## src/rtl/pipe_if_id_fifo_pkg.sv

```systemverilog
// Shared pipeline constants and small helpers for the IF/ID instruction queue.
package pipe_if_id_fifo_pkg;

   // Pipeline-wide bus widths (instruction address bus, instruction bus).
   localparam int INST_ADDR_BUS = 32;
   localparam int INST_BUS      = 32;

   // Bubble instruction presented to decode when nothing is queued: addi x0,x0,0.
   localparam logic [31:0] NOP_INST_C = 32'h0000_0013;

   // Stall vector layout: width and the bit that freezes the ID stage.
   localparam int STALL_W_C = 6;
   localparam int STALL_ID  = 2;

   // Queue operation performed at a clock edge, encoded as {push, pop}.
   typedef enum logic [1:0] {
      OP_HOLD = 2'b00,
      OP_POP  = 2'b01,
      OP_PUSH = 2'b10,
      OP_BOTH = 2'b11
   } fifo_op_e;

   // Classify the handshake outcome of one cycle.
   function automatic fifo_op_e fifo_op(input logic push, input logic pop);
      return fifo_op_e'({push, pop});
   endfunction

endpackage

```

## src/rtl/pipe_if_id_fifo_ctrl.sv

```systemverilog
// Pointer and occupancy control for the IF/ID instruction queue.
// Decides push/pop from the handshake inputs and tracks wr_ptr, rd_ptr, count.
module pipe_if_id_fifo_ctrl
   import pipe_if_id_fifo_pkg::*;
#(
   parameter  int DEPTH = 4,
   localparam int PTR_W = $clog2(DEPTH),
   localparam int CNT_W = $clog2(DEPTH + 1)
) (
   input  logic             clk,
   input  logic             rst,
   input  logic             push_req,   // fetch offers an entry
   input  logic             id_stall,   // ID stage frozen this cycle
   input  logic             flush,      // branch redirect
   output logic             push,       // entry is written this cycle
   output logic             pop,        // head entry is consumed this cycle
   output logic             full,
   output logic             empty,
   output logic [PTR_W-1:0] wr_ptr,
   output logic [PTR_W-1:0] rd_ptr,
   output logic [CNT_W-1:0] count
);

   logic [PTR_W-1:0] wr_ptr_q, wr_ptr_d;
   logic [PTR_W-1:0] rd_ptr_q, rd_ptr_d;
   logic [CNT_W-1:0] count_q,  count_d;

   // Status flags come straight from registered occupancy, so ready/valid
   // never depend combinationally on stall or br.
   assign full  = (count_q == CNT_W'(DEPTH));
   assign empty = (count_q == '0);

   // A redirect discards the concurrent fetch and blocks consumption.
   assign push = push_req & ~full  & ~flush;
   assign pop  = ~empty   & ~id_stall & ~flush;

   // Next-state for pointers and occupancy.
   always_comb begin
      // NOTE: every variable gets a default first, so no path can infer a latch.
      wr_ptr_d = wr_ptr_q;
      rd_ptr_d = rd_ptr_q;
      count_d  = count_q;
      if (flush) begin
         // Everything queued is wrong-path: drop it by catching rd up to wr.
         count_d  = '0;
         rd_ptr_d = wr_ptr_q;
      end else begin
         // Pointers wrap naturally because DEPTH is a power of two.
         if (push) wr_ptr_d = wr_ptr_q + PTR_W'(1);
         if (pop)  rd_ptr_d = rd_ptr_q + PTR_W'(1);
         case (fifo_op(push, pop))
            OP_PUSH: count_d = count_q + CNT_W'(1);
            OP_POP:  count_d = count_q - CNT_W'(1);
            default: count_d = count_q;
         endcase
      end
   end

   // State registers with asynchronous reset.
   always_ff @(posedge clk or posedge rst) begin
      if (rst) begin
         wr_ptr_q <= '0;
         rd_ptr_q <= '0;
         count_q  <= '0;
      end else begin
         // NOTE: sequential state uses non-blocking assignment so every flop
         // samples the pre-edge values regardless of statement order.
         wr_ptr_q <= wr_ptr_d;
         rd_ptr_q <= rd_ptr_d;
         count_q  <= count_d;
      end
   end

   assign wr_ptr = wr_ptr_q;
   assign rd_ptr = rd_ptr_q;
   assign count  = count_q;

   // Occupancy never exceeds capacity.
   a_count_bound : assert property (@(posedge clk) disable iff (rst)
      count_q <= CNT_W'(DEPTH));

   // Pointer distance always equals occupancy modulo DEPTH.
   a_ptr_count : assert property (@(posedge clk) disable iff (rst)
      (wr_ptr_q - rd_ptr_q) == count_q[PTR_W-1:0]);

endmodule

```

## src/rtl/pipe_if_id_fifo.sv

```systemverilog
// IF/ID decoupling queue: DEPTH-entry {pc, inst} FIFO between fetch and decode.
// Fetch pushes on a valid/ready handshake, decode pops unless its stall bit is
// set, a branch redirect flushes the queue, and an empty queue shows a bubble.
module pipe_if_id_fifo
   import pipe_if_id_fifo_pkg::*;
#(
   parameter  int          ADDR_W       = INST_ADDR_BUS,
   parameter  int          INST_W       = INST_BUS,
   parameter  int          DEPTH        = 4,
   parameter  int          STALL_W      = STALL_W_C,
   parameter  int          ID_STALL_BIT = STALL_ID,
   parameter  logic [31:0] NOP_INST     = NOP_INST_C,
   localparam int          PTR_W        = $clog2(DEPTH),
   localparam int          CNT_W        = $clog2(DEPTH + 1)
) (
   input  logic               clk,
   input  logic               rst,
   input  logic               if_valid,
   input  logic [ADDR_W-1:0]  if_pc,
   input  logic [INST_W-1:0]  if_inst,
   output logic               if_ready,
   input  logic [STALL_W-1:0] stall,
   input  logic               br,
   output logic               id_valid,
   output logic [ADDR_W-1:0]  id_pc,
   output logic [INST_W-1:0]  id_inst,
   output logic [CNT_W-1:0]   count,
   output logic               err_ovf
);

   localparam int ENTRY_W = ADDR_W + INST_W;

   logic             push;
   logic             pop;
   logic             full;
   logic             empty;
   logic [PTR_W-1:0] wr_ptr;
   logic [PTR_W-1:0] rd_ptr;
   logic             err_ovf_q, err_ovf_d;
   logic [ENTRY_W-1:0] head;

   // Storage: one {pc, inst} pair per entry.
   logic [ENTRY_W-1:0] mem_q [DEPTH];

   // Only the ID stall bit matters here; the rest of the vector is ignored.
   logic stall_unused;
   assign stall_unused = ^stall;

   pipe_if_id_fifo_ctrl #(
      .DEPTH (DEPTH)
   ) u_fifo_ctrl (
      .clk      (clk),
      .rst      (rst),
      .push_req (if_valid),
      .id_stall (stall[ID_STALL_BIT]),
      .flush    (br),
      .push     (push),
      .pop      (pop),
      .full     (full),
      .empty    (empty),
      .wr_ptr   (wr_ptr),
      .rd_ptr   (rd_ptr),
      .count    (count)
   );

   // Write the accepted fetch entry at the write pointer.
   always_ff @(posedge clk) begin
      // NOTE: the data array has no reset; occupancy alone decides whether an
      // entry is meaningful, and unreset storage maps onto plain RAM cells.
      if (push) begin
         mem_q[wr_ptr] <= {if_pc, if_inst};
      end
   end

   // Sticky overflow: fetch offered an entry while the queue was full.
   always_comb begin
      err_ovf_d = err_ovf_q | (if_valid & full & ~br);
   end

   // Overflow flag register; cleared only by reset.
   always_ff @(posedge clk or posedge rst) begin
      if (rst) begin
         err_ovf_q <= 1'b0;
      end else begin
         err_ovf_q <= err_ovf_d;
      end
   end

   // Show-ahead read of the head entry, replaced by a bubble when empty.
   assign head     = mem_q[rd_ptr];
   assign id_valid = ~empty;
   assign id_pc    = empty ? '0 : head[ENTRY_W-1:INST_W];
   assign id_inst  = empty ? INST_W'(NOP_INST) : head[INST_W-1:0];
   assign if_ready = ~full;
   assign err_ovf  = err_ovf_q;

   // A pop can only consume something that is present.
   a_pop_valid : assert property (@(posedge clk) disable iff (rst)
      pop |-> id_valid);

   // A push never lands on a full queue.
   a_push_ready : assert property (@(posedge clk) disable iff (rst)
      push |-> if_ready);

endmodule

```

## config.mk

```make
export PLATFORM = asap7
export DESIGN_NAME = pipe_if_id_fifo
export DESIGN_NICKNAME = d
export VERILOG_FILES = /design/src/rtl/pipe_if_id_fifo_pkg.sv /design/src/rtl/pipe_if_id_fifo_ctrl.sv /design/src/rtl/pipe_if_id_fifo.sv
export SDC_FILE = /design/constraint.sdc
export NUM_CORES = 1
export LEC_CHECK = 0
export BUFFER_PORTS_ARGS = -buffer_cell BUFx4_ASAP7_75t_R
export CAP_MARGIN = 15
export CORE_MARGIN = 1.2
export CORE_UTILIZATION = 35
export CORNER = WC
export DETAILED_ROUTE_END_ITERATION = 10
export PLACE_DENSITY = 0.51
export SYNTH_ARGS = -nofsm -noshare
export SYNTH_HDL_FRONTEND = slang
export SYNTH_SLANG_ARGS = --single-unit
```

## constraint.sdc

```tcl
# times in ps, capacitances in fF
create_clock -name clk -period 561 [get_ports clk]
set_clock_uncertainty 15 [all_clocks]
set_input_delay 56.1 -clock clk [delete_from_list [all_inputs] [get_ports clk]]
set_output_delay 56.1 -clock clk [all_outputs]
set_load 2 [all_outputs]
```

## asap7_excerpts/config.mk

```make
# From asap7/config.mk (excerpt)
# A value set with ?= is a default, which the design's own settings replace.
export DONT_USE_CELLS          = *x1p*_ASAP7* *xp*_ASAP7*
export DONT_USE_CELLS          += SDF* ICG*
export PLACE_DENSITY ?= 0.60
export MIN_ROUTING_LAYER       ?= M2
export MIN_CLK_ROUTING_LAYER   ?= M4
export MAX_ROUTING_LAYER       ?= M7
```

## asap7_excerpts/tech.lef

```lef
# From asap7/lef/asap7_tech_1x_201209.lef (excerpt)
LAYER M2
  TYPE ROUTING ;
  DIRECTION HORIZONTAL ;
  WIDTH 0.018 ;
  PITCH 0.045 0.036 ;
END M2
LAYER M3
  TYPE ROUTING ;
  DIRECTION VERTICAL ;
  PITCH 0.036 ;
  WIDTH 0.018 ;
END M3
LAYER M4
  TYPE ROUTING ;
  DIRECTION HORIZONTAL ;
  PITCH 0.048 ;
  WIDTH 0.024 ;
END M4
LAYER M5
  TYPE ROUTING ;
  DIRECTION VERTICAL ;
  PITCH 0.048 ;
  WIDTH 0.024 ;
END M5
LAYER M6
  TYPE ROUTING ;
  DIRECTION HORIZONTAL ;
  PITCH 0.064 ;
  WIDTH 0.032 ;
END M6
LAYER M7
  TYPE ROUTING ;
  DIRECTION VERTICAL ;
  PITCH 0.064 ;
  WIDTH 0.032 ;
  TYPE ROUTING ;
  DIRECTION VERTICAL ;
END M7
# From asap7/lef/asap7sc7p5t_28_R_1x_220121a.lef (excerpt)
SITE asap7sc7p5t
  CLASS CORE ;
  SIZE 0.054 BY 0.270 ;
END asap7sc7p5t
```

## asap7_excerpts/setRC.tcl

```tcl
# From asap7/setRC.tcl (excerpt)
# Resistance in kohm and capacitance in fF, per um of wire. Final timing uses extracted values instead.
set_layer_rc -layer M2 -resistance 4.62311E-02 -capacitance 1.84542E-01
set_layer_rc -layer M3 -resistance 3.63251E-02 -capacitance 1.53955E-01
set_layer_rc -layer M4 -resistance 2.03083E-02 -capacitance 1.89434E-01
set_layer_rc -layer M5 -resistance 1.93005E-02 -capacitance 1.71593E-01
set_layer_rc -layer M6 -resistance 1.18619E-02 -capacitance 1.76146E-01
set_layer_rc -layer M7 -resistance 1.25311E-02 -capacitance 1.47030E-01
set_wire_rc -signal -resistance 3.23151E-02 -capacitance 1.73323E-01
set_wire_rc -clock -resistance 5.13971E-02 -capacitance 1.44549E-01
```

## asap7_excerpts/cells.lib

```liberty
/* Excerpt of the cell library that the flow read, with its values unchanged. It holds, for a
   selection of cell families, the type with the most total area after synthesis (run 1). It also
   covers part of the worst setup path after layout (run 1). Some of that path's arcs have their
   delay table, with only the index points near the path's slews and loads. Units and nominal
   conditions, the same in each file, are given once. Other cells, attributes and tables are
   omitted. */
/* asap7/lib/NLDM/asap7sc7p5t_AO_RVT_SS_nldm_211120.lib.gz */
library (asap7sc7p5t_AO_RVT_SS_nldm_211120) {
  delay_model : table_lookup;
  capacitive_load_unit (1,ff);
  leakage_power_unit : "1pW";
  time_unit : "1ps";
  voltage_unit : "1V";
  input_threshold_pct_fall : 50;
  input_threshold_pct_rise : 50;
  nom_temperature : 100;
  nom_voltage : 0.63;
  output_threshold_pct_fall : 50;
  output_threshold_pct_rise : 50;
  slew_lower_threshold_pct_fall : 10;
  slew_lower_threshold_pct_rise : 10;
  slew_upper_threshold_pct_fall : 90;
  slew_upper_threshold_pct_rise : 90;
  operating_conditions (PVT_0P63V_100C) {
    process : 1;
    temperature : 100;
    voltage : 0.63;
  }
  cell (AOI21x1_ASAP7_75t_R) {
    area : 0.11664;
    leakage_power () {
      value : 1808.77;
    }
    pin (Y) {
      direction : output;
      function : "(!A1 * !B) + (!A2 * !B)";
    }
    pin (A1) {
      direction : input;
      capacitance : 1.02945;
    }
    pin (A2) {
      direction : input;
      capacitance : 0.885352;
    }
    pin (B) {
      direction : input;
      capacitance : 1.06635;
    }
  }
}
/* asap7/lib/NLDM/asap7sc7p5t_INVBUF_RVT_SS_nldm_220122.lib.gz */
library (asap7sc7p5t_INVBUF_RVT_SS_nldm_211120) {
  lu_table_template (delay_template_7x7_x1) {
    variable_1 : input_net_transition;
    variable_2 : total_output_net_capacitance;
  }
  cell (BUFx10_ASAP7_75t_R) {
    area : 0.20412;
    pin (Y) {
      direction : output;
      function : "A";
      timing () {
        related_pin : "A";
        timing_sense : positive_unate;
        timing_type : combinational;
        cell_fall (delay_template_7x7_x1) {
          index_1 ("10, 20, 40");
          index_2 ("11.52, 23.04, 46.08");
          values ( \
            "38.5635, 45.8625, 58.4342", \
            "42.1007, 49.3961, 61.9774", \
            "49.647, 57.0122, 69.4971" \
          );
        }
      }
    }
    pin (A) {
      direction : input;
      capacitance : 1.12356;
    }
  }
  cell (BUFx4_ASAP7_75t_R) {
    area : 0.10206;
    pin (Y) {
      direction : output;
      function : "A";
      timing () {
        related_pin : "A";
        timing_sense : positive_unate;
        timing_type : combinational;
        cell_fall (delay_template_7x7_x1) {
          index_1 ("10, 20");
          index_2 ("2.88, 5.76");
          values ( \
            "41.3493, 46.899", \
            "44.8485, 50.4083" \
          );
        }
      }
    }
    pin (A) {
      direction : input;
      capacitance : 0.511385;
    }
  }
  cell (BUFx6f_ASAP7_75t_R) {
    area : 0.1458;
    pin (Y) {
      direction : output;
      function : "A";
      timing () {
        related_pin : "A";
        timing_sense : positive_unate;
        timing_type : combinational;
        cell_fall (delay_template_7x7_x1) {
          index_1 ("20, 40");
          index_2 ("5.76, 11.52");
          values ( \
            "32.1925, 37.8381", \
            "39.0962, 44.7122" \
          );
        }
      }
    }
    pin (A) {
      direction : input;
      capacitance : 1.11924;
    }
  }
}
/* asap7/lib/NLDM/asap7sc7p5t_OA_RVT_SS_nldm_211120.lib.gz */
library (asap7sc7p5t_OA_RVT_SS_nldm_211120) {
  lu_table_template (delay_template_7x7_x1) {
    variable_1 : input_net_transition;
    variable_2 : total_output_net_capacitance;
  }
  cell (OA211x2_ASAP7_75t_R) {
    area : 0.11664;
    leakage_power () {
      value : 2244.72;
    }
    pin (Y) {
      direction : output;
      function : "(A1 * B * C) + (A2 * B * C)";
    }
    pin (A1) {
      direction : input;
      capacitance : 0.452518;
    }
    pin (A2) {
      direction : input;
      capacitance : 0.481403;
    }
    pin (B) {
      direction : input;
      capacitance : 0.364942;
    }
    pin (C) {
      direction : input;
      capacitance : 0.375156;
    }
  }
  cell (OA21x2_ASAP7_75t_R) {
    area : 0.10206;
    pin (Y) {
      direction : output;
      function : "(A1 * B) + (A2 * B)";
      timing () {
        related_pin : "A2";
        timing_sense : positive_unate;
        timing_type : combinational;
        cell_fall (delay_template_7x7_x1) {
          index_1 ("20, 40");
          index_2 ("1.44, 2.88, 5.76");
          values ( \
            "40.2472, 45.5464, 54.2292", \
            "46.4492, 51.7218, 60.1648" \
          );
        }
      }
    }
    pin (A1) {
      direction : input;
      capacitance : 0.513005;
    }
    pin (A2) {
      direction : input;
      capacitance : 0.542924;
    }
    pin (B) {
      direction : input;
      capacitance : 0.531608;
    }
  }
}
/* asap7/lib/NLDM/asap7sc7p5t_SEQ_RVT_SS_nldm_220123.lib */
library (asap7sc7p5t_SEQ_RVT_SS_nldm_220123) {
  lu_table_template (delay_template_7x7) {
    variable_1 : input_net_transition;
    variable_2 : total_output_net_capacitance;
  }
  cell (DFFASRHQNx1_ASAP7_75t_R) {
    area : 0.37908;
    pin (QN) {
      direction : output;
      function : "IQN";
      timing () {
        related_pin : "CLK";
        timing_sense : non_unate;
        timing_type : rising_edge;
        cell_fall (delay_template_7x7) {
          index_1 ("20, 40");
          index_2 ("0.72, 1.44");
          values ( \
            "85.879, 95.2297", \
            "92.7843, 102.134" \
          );
        }
      }
    }
    pin (CLK) {
      direction : input;
      capacitance : 0.433982;
    }
    pin (D) {
      direction : input;
      capacitance : 0.527811;
    }
    pin (RESETN) {
      direction : input;
      capacitance : 0.704025;
    }
    pin (SETN) {
      direction : input;
      capacitance : 1.02641;
    }
    ff (IQN,IQNN) {
      clear : "!SETN";
      clocked_on : "CLK";
      next_state : "!D";
      preset : "!RESETN";
    }
  }
  cell (DFFHQNx1_ASAP7_75t_R) {
    area : 0.2916;
    leakage_power () {
      value : 3148.24;
    }
    pin (QN) {
      direction : output;
      function : "IQN";
    }
    pin (CLK) {
      direction : input;
      capacitance : 0.446638;
    }
    pin (D) {
      direction : input;
      capacitance : 0.524726;
    }
    ff (IQN,IQNN) {
      clocked_on : "CLK";
      next_state : "!D";
    }
  }
}
```

Use of the excerpt's cells after synthesis (run 1)

Cells by type:

| cell type                     | count | area of all instances (um^2) |
|---|---|---|
| DFFHQNx1                      | 256   | 74.650 |
| AOI21x1                       | 192   | 22.395 |
| OA211x2                       | 128   | 14.930 |
| OA21x2                        | 63    | 6.430 |
| DFFASRHQNx1                   | 8     | 3.033 |
| BUFx6f                        | 8     | 1.166 |
| types not in the excerpt (25) | 825   | 66.310 |
| all cells                     | 1480  | 188.913 |

Worst setup path after layout (run 1), arc by arc

Extracted parasitics: loads include the wires, and delays are computed at the effective capacitance, not at the whole load.

Kind: register to output
Clock arrival at the launching flip-flop: 124.6 ps

Arcs:

| cell type   | timing arc | edge in and out | wire delay to the input (ps) | input transition (ps) | output load (fF) | cell delay (ps) |
|---|---|---|---|---|---|---|
| DFFASRHQNx1 | CLK->QN    | rise->fall      | 0.0                          | 22.1                  | 1.27             | 93.7 |
| BUFx3       | A->Y       | fall->fall      | 0.1                          | 42.0                  | 5.68             | 46.0 |
| BUFx6f      | A->Y       | fall->fall      | 1.1                          | 27.8                  | 9.63             | 37.9 |
| BUFx10      | A->Y       | fall->fall      | 1.7                          | 25.8                  | 15.96            | 46.4 |
| OA211x2     | A1->Y      | fall->fall      | 1.5                          | 29.5                  | 0.63             | 51.0 |
| OA21x2      | A2->Y      | fall->fall      | 0.1                          | 20.2                  | 1.56             | 40.7 |
| BUFx4       | A->Y       | fall->fall      | 0.3                          | 18.4                  | 2.29             | 43.1 |

Data arrival time: 488.3 ps
Data required time: 489.9 ps
Slack: 1.6 ps

==> results of run 1 <==
[registers in the layout (all words and copies together) (netlist names)]
name / count
mem_q: 256
u_fifo_ctrl.rd_ptr: 2
u_fifo_ctrl.count: 3
u_fifo_ctrl.wr_ptr: 2
err_ovf: 1
[critical path: cells and delay by family (launching register included)]
family / cells / cell delay [ps]
flops: 1 / 94
buf+inv: 4 / 173
compound gates: 2 / 92
[metal layers]
layer,track usage,part of all wire
M2,0.214,0.43
M3,0.175,0.48
M4,0.0173,0.066
M5,0.0136,0.024
M6,0,0
M7,0,0
[placed cells by master (no fill, tap or decap), drive strengths merged, types with 3 or more instances in the layout]
| cell | n |
|---|---|
| AND2 | 5 |
| AND3 | 69 |
| AND4 | 6 |
| AO21 | 259 |
| AOI21 | 192 |
| BUF | 386 |
| DFFASRHQN | 8 |
| DFFHQN | 256 |
| INV | 207 |
| NAND2 | 132 |
| OA21 | 63 |
| OA211 | 128 |
| OR3 | 12 |
| TIEHI | 8 |
| XNOR2 | 3 |
[layout make-up]
| class | instances | area, um^2 | area share |
|---|---|---|---|
| clock buffers | 28 | 6.62 | 0.0295 |
| clock inverters | 1 | 0.146 | 0.000649 |
| inverters | 205 | 9.16 | 0.0408 |
| multi-input cells | 874 | 88.7 | 0.395 |
| flip-flops and latches | 264 | 77.7 | 0.346 |
| well taps | 170 | 4.96 | 0.0221 |
| tie cells | 8 | 0.350 | 0.00156 |
| repair buffers | 358 | 36.9 | 0.164 |
| repair inverters | 1 | 0.0583 | 0.000260 |
[stage by stage]
| stage | hold slack (ps) | std cells |
|---|---|---|
| after detailed placement | 68.1 | 1702 |
| after global placement | 67.8 | 1702 |
| after CTS | 1.09 | 1887 |
| after floorplan | 39.1 | 1487 |
| after global routing | 0.0801 | 1909 |
| final | 4.80 | 1909 |
[power breakdown]
group          total, uW  switching, uW  internal, uW
combinational       1000            416           582
sequential          1010            161           848
clock                348            158           190
total               2360            735          1620
[cells by family after synthesis]
kind of cell           synth area share
AO/OA/AOI/OAI                     0.358
XOR/XNOR                        0.00347
other                          0.000232
flip-flops                        0.411
AND/OR/NAND/NOR                   0.106
buffers and inverters             0.120
[worst paths after layout]
kind	end	cells after the start
max	id_pc[16]	6
min	mem_q[2][20]$_DFFE_PP_	4
max reg2reg	mem_q[2][58]$_DFFE_PP_	6
min reg2reg	err_ovf$_DFF_PP0_	1
max in group asynchronous	u_fifo_ctrl.rd_ptr[1]$_DFFE_PP0P_	4
min in group asynchronous	err_ovf$_DFF_PP0_	4
[repair_timing]
action,CTS,global route
setup buffers,13,4
gates resized for setup,62,67
pin swaps,2,10
hold endpoints to repair,271,11
hold buffers,134,11
setup endpoints to repair,66,65
cloned,9,7
==> flow_summary.toml, run 1 <==
[logic_synthesis]
yosysTopAreaCellShare = 0.395
synth_seq_cells = 264
synth_most_common_cell = "DFFHQNx1"
synth_warnings = 1
synthCells = 1480
yosys.area.top_type = "DFFHQNx1"
ys_types = 31
synth.area.top_cells = "DFFHQNx1 (40%), AOI21x1 (12%), AO21x1 (9.1%)"
avgSynthCellArea_um2 = 0.128
synth_ff_type = "DFFHQNx1"
synth_common_cells = "DFFHQNx1 (256), INVx1 (203), AO21x1 (196), AOI21x1 (192), NAND2x1 (131)"
syn_area_um2 = 189
seq_area_frac_synth = 0.411
synth-async-reset-ratio = 0.0303

[timing]
fin_crit_sh = 0.997
worst_pin_slew_ps = 236
slew_violations = 0
relSlewSlack = 0.262
setup_violations = 0
fin_setup_tns_ps = 0
fin_crit_ps = 559
finalHoldViolations = 0
fin_ws_ps = 1.56
clock.fmax_mhz = 1790
rsz0062_at_grt = "yes"

[routing]
wl_per_cell_um = 2.58
first_pass_iters = 2
wirelength_m2_um = 2130
wl_m3_um = 2350
via_count = 14000
ant_nets = 0
drc = 0
drt_wl_total_um = 4920
wl_m4_um = 327
first_iter_violations = 304
vias_per_cell = 7.32

[finish]
area_growth_pct = 18.9
num_antenna_cells = 0
design_area_um2 = 225
layout.filler_cells = 2710
finalNetCount = 1803
drive_above_1_share = 0.379
finalCoreUtilization = 0.422

[floorplan]
die-width_um = 25.6
core_area_um2 = 532
rows = 85
die_y_um = 25.6
dieArea_um2 = 657
io-pin-count = 144
start_util = 0.355

[worst_setup_path]
critPathLaunchType = "flip-flop"
worstPathCellList = "BUFx3, BUFx6f, BUFx10, OA211x2, OA21x2, BUFx4"
r2r_slack_ps = 87
slowest_stage = "DFFASRHQNx1"
cp_max_fo = 22
startpoint = "u_fifo_ctrl.rd_ptr[0]$_DFFE_PP0P_"
cp_slowest_stage_delay_ps = 94
r2r_start = "u_fifo_ctrl.count[1]$_DFFE_PP0P_"
cp.arrival_ps = 488
end_kind = "output port"
criticalPathCategory = "flip-flop to output port"
crit_required_ps = 490

[status]
status = "complete, no violations"

[placement]
place_ws_ps = 40.4
io_buffers = 138
hpwl_um = 2580
gp_congestion = 0.521
dpl_cell_area_um2 = 199

[cts]
cts_buffers = 17
clkTransAtPathRegs_ps = 23
clock_latency_ps = 125
htree_levels = 1
max-clock-path-buffers = 3
tritoncts = "built"
cts_sinks = 264
cts-root-buf = "BUFx8"

[hold_path]
worstHoldStart = "if_inst[20]"
hold_class = "primary input to flip-flop"

[power_and_ir_drop]
power.leakage_uw = 2.78
peakVddDrop_uv = 2820
powerDensity_nw_per_um2 = 10500
power_uw = 2360

[global_route]
overflow = 0
grt_pass1_vias = 12500
grt_max_degree = 65
grtUsageTotal = 0.0867
grt_pass1_wl_um = 7120

[flow_run]
drv_cap = 0
(Power assumes the default switching activity.)
==> run 2: changes to the inputs <==
Settings changed: SYNTH_HIERARCHICAL from default to 1, SYNTH_MINIMUM_KEEP_SIZE from default to 0.
==> run 2 against run 1 <==
Wire length shrank 2.1%. Area after synthesis shrank 0.76%. Critical path type unchanged. Maximum frequency grew 1.5%. Final area shrank 2.0%. Clock power grew 3%. Setup slack gained 8.5 ps.
==> flow_summary.toml, run 2 <==
[cts]
max-clock-path-buffers = 3
cts-root-buf = "BUFx8"
clkTransAtPathRegs_ps = 21
cts_sinks = 264
tritoncts = "built"
htree_levels = 1
clock_latency_ps = 124
cts_buffers = 18

[logic_synthesis]
synth_ff_type = "DFFHQNx1"
synth_seq_cells = 264
yosysTopAreaCellShare = 0.398
syn_area_um2 = 187
synth.area.top_cells = "DFFHQNx1 (40%), OA21x2 (10%), NAND2x1 (8.7%)"
yosys.area.top_type = "DFFHQNx1"
avgSynthCellArea_um2 = 0.122
synthCells = 1542
ys_types = 30
synth_warnings = 33
seq_area_frac_synth = 0.414
synth_most_common_cell = "DFFHQNx1"
synth_common_cells = "DFFHQNx1 (256), INVx1 (210), OA21x2 (191), NAND2x1 (186), AO21x1 (136)"
synth-async-reset-ratio = 0.0303

[finish]
drive_above_1_share = 0.352
num_antenna_cells = 0
area_growth_pct = 17.4
finalCoreUtilization = 0.416
largest_register = "mem_q"
most-common-layout-cells = "DFFHQNx1 (256), INVx1 (203), OA21x2 (191), NAND2x1 (179), BUFx2 (161)"
largest_reg_flops = 256
finalNetCount = 1800
final_common_cell = "DFFHQNx1"
final_cells = 1908

[floorplan]
io-pin-count = 144
dieArea_um2 = 652
die_y_um = 25.5
die-width_um = 25.5
core_area_um2 = 529
rows = 85
start_util = 0.354

[timing]
finalHoldViolations = 0
relSlewSlack = 0.260
hold_ws_ps = 6.79
setup_violations = 0
worst_pin_slew_ps = 237
slew_violations = 0
fin_crit_ps = 551
fin_ws_ps = 10.1
clock.fmax_mhz = 1820
fin_crit_sh = 0.982
rsz0062_at_grt = "yes"

[worst_setup_path]
crit_required_ps = 490
cp.arrival_ps = 480
critPathLaunchType = "flip-flop"
end_kind = "output port"
cp_max_fo = 30
criticalPathCategory = "flip-flop to output port"

[power_and_ir_drop]
peakVddDrop_uv = 3370
powerDensity_nw_per_um2 = 11200
power.leakage_uw = 2.66
power_uw = 2470

[routing]
via_count = 13900
drc = 0
ant_nets = 0
first_pass_iters = 4
wl_per_cell_um = 2.53
first_iter_violations = 202
vias_per_cell = 7.30
drt_wl_total_um = 4820

[placement]
dpl.cell_count = 1713
place_ws_ps = 75.8
gp_congestion = 0.525
io_buffers = 138
hpwl_um = 2650

[hold_path]
hold_class = "primary input to asynchronous set/reset pin"

[global_route]
grtUsageTotal = 0.0853
overflow = 0
grt_pass1_vias = 12700
grt_max_degree = 53
grt_pass1_wl_um = 7090

[status]
status = "complete, no violations"

[flow_run]
drv_cap = 0
## run 2: path summary, 6_finish.rpt
kind / startpoint / to / slack [ps] / depth (start not counted)
worst min-delay path: rst / err_ovf$_DFF_PP0_ / 7 / 5
worst min register to register: mem_q[2][0]$_DFFE_PP_ / mem_q[2][0]$_DFFE_PP_ / 85 / 2
worst max-delay path: u_fifo_ctrl/count[2]$_DFFE_PP0P_ / id_inst[15] / 10 / 5
worst max register to register: u_fifo_ctrl/count[1]$_DFFE_PP0P_ / mem_q[3][6]$_DFFE_PP_ / 31 / 9
min in group clk: if_inst[23] / mem_q[2][23]$_DFFE_PP_ / 12 / 4
max in group asynchronous: rst / u_fifo_ctrl/wr_ptr[1]$_DFFE_PP0P_ / 487 / 4
## run 2: repair_timing
| action | 4_1_cts | 5_1_grt |
|---|---|---|
| setup buffers | 9 | 6 |
| hold buffers | 136 | 0 |
| hold endpoints to repair | 262 | 0 |
| cloned | 3 | 9 |
| pin swaps | 1 | 5 |
| setup endpoints to repair | 64 | 63 |
| gates resized for setup | 39 | 88 |
## run 2: cell families after synthesis
family	Yosys count	synth area share
AO/OA/AOI/OAI	397	0.212
other	2	0.000467
buffers and inverters	406	0.140
XOR/XNOR	5	0.00436
AND/OR/NAND/NOR	468	0.229
flip-flops	264	0.414
## run 2: worst max-delay path: stages (launching register included)
cell,delay (ps)
DFFASRHQNx1,95
AND3x4,55
NOR2x2,30
BUFx10,50
AO32x1,65
BUFx4,47
## run 2: power by group
group,switching (uW),internal [uW]
logic,529,597
clock network,163,197
registers,132,850
total,825,1640
## run 2: per-stage QoR
stage	TNS, ps	cell area [um^2]
CTS	-11.7	215
finish	0	220
detailed placement	0	195
global placement	0	195
global route	-145	220
floorplan	0	188
## run 2: per-layer routing
metal	GRT usage	wire, um	vias to the layer above
M7	0	0	-
M2	0.218	2140	7655
M4	0.0187	398	91
M5	0.0126	104	0
M3	0.166	2180	727
M1	-	-	5446
M6	0	0	0
## run 2: cell type report
class | count | area, um^2
fill | 2686 | 309
multi-input combinational | 872 | 84.3
sequential | 264 | 77.7
timing repair buffer | 350 | 35.6
inverter | 212 | 9.94
clock buffer | 30 | 6.85
tap | 170 | 4.96
clock inverter | 2 | 0.452
tie | 8 | 0.350
